===== src/rtl/jc_phase_monitor.sv =====
// Johnson-code phase monitor: validates each sampled Johnson word, decodes it to a
// binary phase, tracks single-step advance and reports lock, wrap and error events.
module jc_phase_monitor #(
  parameter int unsigned WIDTH    = 16,
  parameter int unsigned LOCK_CNT = 4,
  parameter int unsigned ERR_W    = 8
) (
  input  logic                          clk,
  input  logic                          reset,
  input  logic [WIDTH-1:0]              jc_in,
  input  logic                          in_valid,
  input  logic                          clr_err,
  output logic [$clog2(2*WIDTH)-1:0]    phase,
  output logic                          phase_valid,
  output logic                          locked,
  output logic                          wrap,
  output logic                          illegal,
  output logic                          seq_err,
  output logic [ERR_W-1:0]              err_count
);

  localparam int unsigned PW  = $clog2(2*WIDTH);
  localparam int unsigned NPH = 2*WIDTH;
  localparam int unsigned GW  = 8;

  typedef enum logic [1:0] {
    ST_UNLOCKED = 2'd0,
    ST_ACQUIRE  = 2'd1,
    ST_LOCKED   = 2'd2
  } state_t;

  state_t            r_state;
  logic [PW-1:0]     r_ref;
  logic [GW-1:0]     r_good;
  logic [PW-1:0]     r_phase;
  logic              r_phase_valid;
  logic              r_wrap;
  logic              r_illegal;
  logic              r_seq_err;
  logic [ERR_W-1:0]  r_err_count;

  logic [WIDTH-1:0]  w_inv;
  logic [PW-1:0]     w_ones;
  logic              w_lsb_run;
  logic              w_msb_run;
  logic              w_legal;
  logic [PW-1:0]     w_dec_phase;
  logic [PW-1:0]     w_succ;
  logic              w_is_succ;
  logic              w_event;
  logic              w_err_sat;

  // A legal word is either a low-aligned run of ones or the complement of one.
  always_comb begin
    w_ones = '0;
    for (int i = 0; i < int'(WIDTH); i++) begin
      w_ones = w_ones + PW'(jc_in[i]);
    end
    w_inv       = ~jc_in;
    w_lsb_run   = ((jc_in & (jc_in + WIDTH'(1))) == '0);
    w_msb_run   = ((w_inv & (w_inv + WIDTH'(1))) == '0) && (jc_in != '0);
    w_legal     = w_lsb_run || w_msb_run;
    w_dec_phase = w_lsb_run ? w_ones : (PW'(WIDTH) + PW'(WIDTH) - w_ones);
  end

  always_comb begin
    w_succ    = (r_ref == PW'(NPH - 1)) ? '0 : (r_ref + PW'(1));
    w_is_succ = (w_dec_phase == w_succ);
    w_event   = in_valid && (!w_legal || ((r_state != ST_UNLOCKED) && !w_is_succ));
    w_err_sat = (r_err_count == {ERR_W{1'b1}});
  end

  always_ff @(posedge clk or negedge reset) begin
    if (!reset) begin
      r_state       <= ST_UNLOCKED;
      r_ref         <= '0;
      r_good        <= '0;
      r_phase       <= '0;
      r_phase_valid <= 1'b0;
      r_wrap        <= 1'b0;
      r_illegal     <= 1'b0;
      r_seq_err     <= 1'b0;
    end else begin
      r_wrap    <= 1'b0;
      r_illegal <= 1'b0;
      r_seq_err <= 1'b0;
      if (in_valid) begin
        if (!w_legal) begin
          r_illegal     <= 1'b1;
          r_phase_valid <= 1'b0;
          r_good        <= '0;
          r_state       <= ST_UNLOCKED;
        end else begin
          r_phase       <= w_dec_phase;
          r_phase_valid <= 1'b1;
          r_ref         <= w_dec_phase;
          case (r_state)
            ST_UNLOCKED: begin
              r_good  <= '0;
              r_state <= ST_ACQUIRE;
            end
            ST_ACQUIRE: begin
              if (w_is_succ) begin
                r_good <= r_good + GW'(1);
                if ((r_good + GW'(1)) == GW'(LOCK_CNT)) begin
                  r_state <= ST_LOCKED;
                end
              end else begin
                r_seq_err <= 1'b1;
                r_good    <= '0;
              end
            end
            ST_LOCKED: begin
              if (w_is_succ) begin
                r_wrap <= (r_ref == PW'(NPH - 1));
              end else begin
                r_seq_err <= 1'b1;
                r_good    <= '0;
                r_state   <= ST_ACQUIRE;
              end
            end
            default: begin
              r_good  <= '0;
              r_state <= ST_UNLOCKED;
            end
          endcase
        end
      end
    end
  end

  // Clear takes priority over a coincident error event.
  always_ff @(posedge clk or negedge reset) begin
    if (!reset) begin
      r_err_count <= '0;
    end else if (clr_err) begin
      r_err_count <= '0;
    end else if (w_event && !w_err_sat) begin
      r_err_count <= r_err_count + ERR_W'(1);
    end
  end

  assign phase       = r_phase;
  assign phase_valid = r_phase_valid;
  assign locked      = (r_state == ST_LOCKED);
  assign wrap        = r_wrap;
  assign illegal     = r_illegal;
  assign seq_err     = r_seq_err;
  assign err_count   = r_err_count;

endmodule


===== config.mk =====
export PLATFORM = asap7
export DESIGN_NAME = jc_phase_monitor
export DESIGN_NICKNAME = d
export VERILOG_FILES = /design/src/rtl/jc_phase_monitor.sv
export SDC_FILE = /design/constraint.sdc
export NUM_CORES = 1
export LEC_CHECK = 0
export BUFFER_PORTS_ARGS = -buffer_cell BUFx2_ASAP7_75t_R
export CAP_MARGIN = 15
export CORE_ASPECT_RATIO = 2
export CORE_MARGIN = 1.2
export CORE_UTILIZATION = 40
export CORNER = TC
export DETAILED_ROUTE_END_ITERATION = 10
export PLACE_DENSITY_LB_ADDON = 0.05
export SLEW_MARGIN = 20
export SYNTH_ARGS = -nofsm -noshare
export SYNTH_HDL_FRONTEND = slang
export SYNTH_SLANG_ARGS = --single-unit

===== constraint.sdc =====
# times in ps, capacitances in fF
create_clock -name clk -period 1051 [get_ports clk]
set_input_delay 157.65 -clock clk [delete_from_list [all_inputs] [get_ports clk]]
set_output_delay 157.65 -clock clk [all_outputs]
set_load 1 [all_outputs]

==> results of run 1 <==
## logic make-up after synthesis
family	synth area share, %
other cells	0.1242
xor+xnor	9.106
fa+ha+maj	5.960
simple gates	26.16
compound gates	21.19
buf+inv	8.402
flops	29.06
## how the worst max path moves through the flow
stage          cells past startpoint         to  slack, ps
6_report                          16  r_good[1]        109
5_1_grt                           16  r_good[1]         70
4_1_cts                           16  r_good[1]        101
3_5_place_dp                      16  r_good[1]         34
3_3_place_gp                      16  r_good[1]         50
2_1_floorplan                     17  r_good[1]        152
## registers in the layout (all words and copies together), names as in the netlist
register and count:
wrap 1, phase 5, phase_valid 1, err_count 8, r_good 8, r_state 2, illegal 1, seq_err 1
## per-layer routing
layer,share of wire [%],wire length [microns],track usage [%]
M2,28,201,10.51
M7,0,0,0
M6,0,0,0
M4,4.2,30,0.8667
M5,4.2,30,2.801
M3,63,453,17.08
## area by class of cell
cell class / count / area (sq um)
Clock buffer: 4 / 0.3791
Fill cell: 528 / 43.74
Inverter: 54 / 2.362
Multi-Input combinational cell: 189 / 21.99
Sequential cell: 27 / 10.24
Tap cell: 96 / 2.799
Tie cell: 27 / 1.181
Timing Repair Buffer: 37 / 2.697
## through the flow
stage	area [sq um]	cells	utilization, %	setup WS [ps]	hold WS [ps]
floorplan	36.36	304	-	152.3	56.25
global placement	41.26	430	48.33	49.51	58.56
detailed placement	41.26	430	48.33	33.86	59.62
CTS	41.64	434	48.77	100.9	58.68
global route	41.64	434	48.77	70.45	59.76
finish	41.64	434	48.77	108.7	58.50
## cells in the mapped netlist
master,n
INVx1,54
DFFASRHQNx1,27
AO21x1,17
NAND2x1,15
XNOR2x2,15
NOR2x1,14
OA21x2,13
AND2x2,10
AND3x1,10
OR2x2,10
OR3x1,10
FAx1,9
OAI21x1,8
OR4x1,8
AND4x1,6
AOI21x1,6
BUFx2,5
XOR2x2,5
AO22x1,4
OR5x1,4
AO221x1,3
NOR3x1,3
OA31x2,3
MAJx2,2
OA211x2,2
OA222x2,2
OAI22x1,2
OR4x2,2
AND4x2,1
AO22x2,1
AO31x2,1
AOI22x1,1
BUFx3,1
BUFx6f,1
NAND3x1,1
NAND3x2,1
TIEHIx1,1
## critical path, delay by kind of cell
family,cells,cell delay [ps]
buf+inv,3,62
fa+ha+maj,5,438
simple gates,5,206
xor+xnor,3,112
## power groups by stage
stage	logic [mW]	registers (mW)	clock network (mW)
final	0.114	0.0249	0.0151
after global routing	0.119	0.0251	0.0166
after CTS	0.115	0.0250	0.0156
after detailed placement	0.115	0.0256	0
after global placement	0.114	0.0257	0
after floorplan	0.102	0.0251	0
==> summary.md, run 1 <==
| Metric | Value |
|---|---|
| R2R setup slack | `636 ps` |
| CTS tree | `done` |
| Core ar. | `85.38 sq um` |
| Most frequent cells in the layout | `INVx1 (54), BUFx2 (38), DFFASRHQNx1 (27), TIEHIx1 (27), AO21x1 (17)` |
| Clk sink count | `27` |
| DRT iter0 DRCs | `32` |
| Combinational Power Share | `74.1%` |
| Yosys reg bits | `27` |
| Total CTS buffers | `3` |
| Post-synthesis cell area | `35.23 sq um` |
| Run status | `completed` |
| Cell count after synthesis | `278` |
| Root Driver | `BUFx4` |
| Post-route DRC | `0` |
| Final setup vio count | `0` |
| Clock Latency Late Sink | `56 ps` |
| WL final | `716 microns` |
| H-tree depth | `1` |
| Gr ovfl total | `0` |
| Final Power | `0.1541 mW` |
| CP arrival | `980 ps` |
| Synth cell types | `37` |
| Io pins | `38` |
| CTS max path bufs | `2` |
| DR pass1 iterations | `3` |
| # rows | `48` |
| Worst-path fanout max | `9` |
| Final Cycle Share | `89.66%` |
| Post-synthesis average cell area | `0.1267 sq um` |
| Critical Path Start | `jc_in[0]` |
| Worst Reg-to-Reg Cells | `9` |
| Initial core utilization | `41.26%` |
| RR Endpoint | `r_good[1]` |
| Share of cells above drive strength 1 | `32.25%` |
| Worst hold stages | `1` |
| Setup CP Type | `input pin to register` |
| CP max stage cell | `FAx1` |
| Cell taking the most area after synthesis | `DFFASRHQNx1` |
| DRT antenna net count | `0` |
| Max Cap Violations | `0` |
| Post-layout nets | `368` |
| Largest stage delay on the critical path | `134 ps` |
| Min-Delay Endpoint | `phase_valid` |
| GP Congestion | `0.5439` |
| Final hold vios | `0` |
| Post-synth top area share | `29.06%` |
| Max rail drop VDD | `1.132 mV` |
| Critical Path Source Type | `input pin` |
| Reg2Reg Launch Point | `phase[1]` |
| Worst hold start | `phase_valid` |
| Pwr dens | `3700 nW/um^2` |
| Die Y-Extent | `15.67 microns` |
| Switching power | `0.06483 mW` |
| Routed WL per cell | `1.650 microns` |
| CTS clk-pin slew, worst paths | `27 ps` |
| Post-CTS Hold Buffers | `0` |
| Setup Buffers After CTS | `0` |
| Worst-margin pin slew | `184.1 ps` |
| Vias in the first global route | `2571` |
| Clk pwr share | `9.8%` |
| Die width | `9.035 microns` |
| Final TNS setup | `0 ps` |
| Sequential element share of the synthesized area | `29.06%` |
| Commonest non-fill, non-tap cell in the layout | `INVx1` |
| Fmax | `1.061 GHz` |
| Vias | `2527` |
| Int Pwr | `0.08919 mW` |
| Main area contributors after synthesis | `DFFASRHQNx1 (29%), XNOR2x2 (6.8%), INVx1 (6.7%), FAx1 (5.2%), AO21x1 (4.2%)` |
| Port bufs | `37` |
| Global-route wire length before repair | `1181 microns` |
| Slew headroom | `42.47%` |
| Unrepaired setup endpoints after global routing | `no` |
| Fin. max-slew vios | `0` |
| GRT Total Usage | `6.629%` |
| Via density | `5.823` |
| Min-Delay Path Class | `register to register` |
| Crit. End Element | `register` |
| CP Data Required Time | `1089 ps` |
| Sw Share | `42.08%` |
| Cell chain of the critical path | `BUFx2 > FAx1 > FAx1 > INVx1 > FAx1 > INVx1 > FAx1 > NAND2x1 > FAx1 > XNOR2x2 > XNOR2x2 > XNOR2x2 > OR4x2 > OR4x2 > OR3x1 > NAND3x2` |
| Layout area overhead | `18.21%` |
| CP dominant cell by count | `FAx1` |
| P_leak | `28.27 nW` |
| Post-DP HPWL | `614.4 microns` |
| Number of synthesis warnings | `1` |
| Sequential power share | `16.1%` |
| Cts repair resizes | `0` |
| Fin crit period | `942.3 ps` |
| Setup Skew | `4.521 ps` |
| Ant diodes | `0` |
| Largest net degree at the start of global routing | `28` |
| DIE AREA | `141.6 sq um` |
(Power assumes the default switching activity.)
==> inputs of run 2 (changes only) <==
--- a/config.mk
+++ b/config.mk
@@ -12,6 +12,7 @@
 export CORE_UTILIZATION = 40
 export CORNER = TC
 export DETAILED_ROUTE_END_ITERATION = 10
+export MAX_ROUTING_LAYER = M5
 export PLACE_DENSITY_LB_ADDON = 0.05
 export SLEW_MARGIN = 20
 export SYNTH_ARGS = -nofsm -noshare
==> summary.md, run 2 (synthesis results as in run 1) <==
| Metric | Value |
|---|---|
| Multi-input logic area | `21.99 sq um` |
| Cell chain of the critical path | `BUFx2 > FAx1 > FAx1 > INVx1 > FAx1 > INVx1 > FAx1 > NAND2x1 > FAx1 > XNOR2x2 > XNOR2x2 > XNOR2x2 > OR4x2 > OR4x2 > OR3x1 > NAND3x2` |
| GP Congestion | `0.6160` |
| WL final | `721 microns` |
| Setup ws final | `103.5 ps` |
| Ant diodes | `0` |
| CP max stage cell | `FAx1` |
| Layout Cell Area excl Fill | `41.64 sq um` |
| Unrepaired setup endpoints after global routing | `no` |
| Largest net degree at the start of global routing | `28` |
| Largest stage delay on the critical path | `137 ps` |
| Max Cap Violations | `0` |
| Vias in the first global route | `2576` |
| Commonest non-fill, non-tap cell in the layout | `INVx1` |
| Post-DP HPWL | `613.9 microns` |
| CP Data Required Time | `1089 ps` |
| DIE AREA | `141.6 sq um` |
| Area post-placement | `41.26 sq um` |
| Worst-margin pin slew | `184.3 ps` |
| Setup Skew | `4.808 ps` |
| Clock Latency Late Sink | `57 ps` |
| Setup CP Type | `input pin to register` |
| Wl on M2 | `205 microns` |
| CP arrival | `985 ps` |
| Slew headroom | `42.42%` |
| Share of cells above drive strength 1 | `32.25%` |
| Setup Buffers After CTS | `0` |
| Worst-path fanout max | `9` |
| CTS clk-pin slew, worst paths | `27 ps` |
| Fillers | `520` |
| DRT iter0 DRCs | `32` |
| GRT Total Usage | `8.636%` |
| Worst hold stages | `1` |
| Global-route wire length before repair | `1182 microns` |
| Most frequent cells in the layout | `INVx1 (54), BUFx2 (38), DFFASRHQNx1 (27), TIEHIx1 (27), AO21x1 (17)` |
| H-tree depth | `1` |
| Finished Layout Cells | `434` |
| Die width | `9.035 microns` |
| CTS max path bufs | `2` |
| # rows | `48` |
| Final TNS setup | `0 ps` |
| Fmax | `1.055 GHz` |
| Post-Place Setup Slack | `35.05 ps` |
| Clk sink count | `27` |
| CTS tree | `done` |
| Max rail drop VDD | `1.189 mV` |
| Fin. max-slew vios | `0` |
| Vias | `2557` |
| DR pass1 iterations | `4` |
| Cts repair resizes | `0` |
| Min-Delay Path Class | `register to register` |
| Layout area overhead | `18.21%` |
| Critical Path Source Type | `input pin` |
| Routed WL per cell | `1.661 microns` |
| Post-route DRC | `0` |
| Worst Reg-to-Reg Cells | `9` |
| Final hold vios | `0` |
| Routed wl M3 | `453 microns` |
| Post-CTS Hold Buffers | `0` |
| Register area | `10.24 sq um` |
| Run status | `completed` |
| Via density | `5.892` |
| M4 Routed Length | `25 microns` |
| Core ar. | `85.38 sq um` |
| Final setup vio count | `0` |
| Port bufs | `37` |
| Pwr dens | `3700 nW/um^2` |
| Fin crit period | `947.5 ps` |
| CP dominant cell by count | `FAx1` |
| Io pins | `38` |
| Gr ovfl total | `0` |
| Crit. End Element | `register` |
| Placed Cells | `430` |
| Top sig layer | `M5` |
| Die Y-Extent | `15.67 microns` |
| Root Driver | `BUFx4` |
| Total CTS buffers | `3` |
| P_leak | `28.27 nW` |
| DRT antenna net count | `0` |
| Initial core utilization | `41.26%` |
| Final Cycle Share | `90.15%` |
| Hold_ws | `58.46 ps` |
| Post-layout nets | `368` |
## run 2: cell counts in the layout (fill, tap and decap cells not counted)
Identical to the previous run, type by type.
## run 2: per-layer routing
metal	GRT usage (%)	vias up
M5	3.181	0
M4	0.8368	26
M2	10.62	1452
M1	-	1008
M6	-	0
M7	-	-
M3	16.69	71
## run 2: where the power goes
part	leakage [nW]	internal (mW)	total, mW	switching, mW
Combinational	23.7	0.0607	0.114	0.0534
Clock	0.426	0.00616	0.0151	0.00890
Sequential	4.11	0.0224	0.0249	0.00250
Total	28.3	0.0892	0.154	0.0648
## run 2: cell type report
class / instances / share of cell area, %
inverters: 54 / 5.672
clock buffers: 4 / 0.9104
well taps: 96 / 6.723
tie cells: 27 / 2.836
multi-input cells: 189 / 52.80
flip-flops and latches: 27 / 24.58
repair buffers: 37 / 6.478
## run 2: metrics by stage
stage	util, %	total power, mW
3_3_place_gp	48.33	0.1401
2_1_floorplan	-	0.1271
4_1_cts	48.77	0.1559
5_1_grt	48.77	0.1611
6_report	48.77	0.1541
3_5_place_dp	48.33	0.1408
## run 2: worst max-delay path: cells and delay by family
kind	cells	cell delay (ps)
simple gates	5	207
xor+xnor	3	112
fa+ha+maj	5	444
buf+inv	3	62
## run 2: worst paths after layout
path                              from     endpoint  slack, ps
min in group asynchronous        reset  phase_valid        117
setup reg to reg              phase[1]    r_good[1]        637
hold reg to reg            phase_valid  phase_valid         58
setup / recovery              jc_in[0]    r_good[1]        104
hold / removal             phase_valid  phase_valid         58
max in group asynchronous        reset     phase[2]        908
==> inputs of run 3 (changes only) <==
--- a/config.mk
+++ b/config.mk
@@ -5,6 +5,7 @@
 export SDC_FILE = /design/constraint.sdc
 export NUM_CORES = 1
 export LEC_CHECK = 0
+export ABC_AREA = 1
 export BUFFER_PORTS_ARGS = -buffer_cell BUFx2_ASAP7_75t_R
 export CAP_MARGIN = 15
 export CORE_ASPECT_RATIO = 2
==> summary.md, run 3 <==
| Metric | Value |
|---|---|
| Largest net degree at the start of global routing | `28` |
| GP Congestion | `0.6291` |
| Clock Latency Late Sink | `56 ps` |
| Fin crit period | `910.1 ps` |
| Bufs and invs on worst path | `7` |
| Layout Cell Area excl Fill | `53.20 sq um` |
| Cell taking the most area after synthesis | `DFFASRHQNx1` |
| Root Driver | `BUFx4` |
| Synth cell types | `33` |
| Pwr dens | `3722 nW/um^2` |
| Setup Buffers After CTS | `0` |
| Main area contributors after synthesis | `DFFASRHQNx1 (22%), OAI21x1 (8.8%), NOR2x1 (8.3%), NAND2x2 (6.6%), AOI21x1 (6.5%)` |
| Post-CTS Hold Buffers | `0` |
| Final hold vios | `0` |
| CP max stage cell | `FAx1` |
| Min-Delay Path Class | `register to register` |
| CP arrival | `948 ps` |
| DRT antenna net count | `0` |
| Count leader, synth | `INVx1` |
| Vias | `3060` |
| CP Data Required Time | `1089 ps` |
| Area post-placement | `52.82 sq um` |
| Via density | `5.533` |
| Cts repair resizes | `0` |
| M4 Routed Length | `17 microns` |
| Routed WL per cell | `1.772 microns` |
| Final TNS setup | `0 ps` |
| Number of synthesis warnings | `1` |
| Die Y-Extent | `17.63 microns` |
| Yosys reg bits | `27` |
| Max rail drop VDD | `0.9564 mV` |
| Core ar. | `112.3 sq um` |
| Run status | `completed` |
| Io pins | `38` |
| Setup Skew | `3.745 ps` |
| Worst-margin pin slew | `133.6 ps` |
| CTS tree | `done` |
| DR pass1 iterations | `2` |
| H-tree depth | `1` |
| Die width | `10.02 microns` |
| Setup CP Type | `input pin to register` |
| Final setup vio count | `0` |
| Share of cells above drive strength 1 | `26.19%` |
| Port bufs | `37` |
| Fin. max-slew vios | `0` |
| Synth top cells by count | `INVx1 (66), NOR2x1 (44), OAI21x1 (35)` |
| DIE AREA | `176.6 sq um` |
| Cell chain of the critical path | `BUFx2 > INVx1 > FAx1 > INVx1 > FAx1 > INVx1 > FAx1 > INVx1 > FAx1 > NAND2x1 > FAx1 > NOR2x1 > INVx1 > NAND2x2 > OAI21x1 > AOI21x1 > OAI21x1 > NAND2x1 > NAND2x2 > OAI21x1 > BUFx6f > NAND2x2 > OAI21x1` |
| CTS clk-pin slew, worst paths | `30 ps` |
| Critical Path Source Type | `input pin` |
| Ant diodes | `0` |
| Global-route wire length before repair | `1591 microns` |
| Crit. End Element | `register` |
| Layout area overhead | `14.64%` |
| DRT iter0 DRCs | `56` |
| Post-route DRC | `0` |
| Final Power | `0.1980 mW` |
| Post-layout nets | `473` |
| Slew headroom | `58.26%` |
| CTS max path bufs | `2` |
| Sequential element share of the synthesized area | `22.05%` |
| Unrepaired setup endpoints after global routing | `no` |
| # rows | `55` |
| Total CTS buffers | `3` |
| Post-synth top area share | `22.05%` |
| Fmax | `1.099 GHz` |
| Finished Layout Cells | `553` |
| Cell count after synthesis | `381` |
| Clk sink count | `27` |
| Delay-heaviest family, CP | `adder cells` |
| Post-Place Setup Slack | `75.12 ps` |
| Worst-path fanout max | `7` |
| Initial core utilization | `41.34%` |
| Placed Cells | `549` |
| Async S/R FF share, synth | `100.0%` |
| Most frequent cells in the layout | `INVx1 (66), NOR2x1 (44), BUFx2 (38)` |
| Gr ovfl total | `0` |
| P_leak | `36.50 nW` |
| Final Cycle Share | `86.60%` |
| WL final | `980 microns` |
| Commonest non-fill, non-tap cell in the layout | `INVx1` |
| Routed wl M3 | `658 microns` |
| Post-synthesis average cell area | `0.1218 sq um` |
| Largest stage delay on the critical path | `94 ps` |
| Vias in the first global route | `3371` |
| Setup ws final | `140.9 ps` |
| GRT Total Usage | `9.373%` |
| Ys flop type | `DFFASRHQNx1` |
| Post-DP HPWL | `889 microns` |
| Post-synthesis cell area | `46.41 sq um` |
| Wl on M2 | `258 microns` |
| Max Cap Violations | `0` |
-- run 3: changes by cell type after synthesis, moves of 10 or more --
cell	change
NAND2x2	+21
XNOR2x2	-12
OAI21x1	+27
OR2x2	-10
NAND3x1	+17
INVx1	+12
NAND2x1	+18
AOI21x1	+20
NOR2x1	+30
-- run 3: kinds of logic after synthesis --
kind of cell	Yosys count	synth area share, %
DFF	27	22.05
buffers and inverters	83	9.456
other	1	0.09425
AOI/OAI and AO/OA	90	21.83
and+or+nand+nor	152	35.97
adders and majority gates	9	3.959
xor gates and xnor gates	19	6.629
-- run 3: area by class of cell --
cell class / count / area [sq um]
timing repair buffer: 39 / 2.931
tie: 27 / 1.181
tap: 110 / 3.208
inverter: 76 / 3.528
sequential: 27 / 10.24
multi-input combinational: 270 / 31.74
clock buffer: 4 / 0.3791
fill: 704 / 59.06
-- run 3: final timing paths --
check / start / to / slack (ps) / cells past startpoint
min in group asynchronous: reset / err_count[4] / 114 / 1
setup reg to reg: phase[0] / r_good[4] / 628 / 13
hold / removal: r_state[1] / r_state[1] / 63 / 1
max in group asynchronous: reset / r_good[1] / 902 / 1
hold reg to reg: r_state[1] / r_state[1] / 63 / 1
setup / recovery: jc_in[9] / r_good[4] / 141 / 23
-- run 3: metal layers --
metal / share of wire, % / up-vias / track usage (%)
M6: 0 / 0 / -
M7: 0 / - / -
M4: 1.7 / 24 / 0.2779
M2: 26 / 1686 / 10.26
M5: 4.7 / 0 / 2.918
M1: - / 1273 / -
M3: 67 / 77 / 20.20
-- run 3: stage by stage --
stage,hold WS (ps),utilization (%)
after floorplan,61.61,-
final,63.28,47.39
after global placement,64.59,47.05
after detailed placement,65.78,47.05
after CTS,64.70,47.39
after global routing,67.39,47.39
-- run 3: power by group --
group,leakage [nW],switching [mW],internal (mW)
Clock,0.426,0.00955,0.00617
Sequential,4.12,0.00186,0.0217
Combinational,32.0,0.102,0.0564
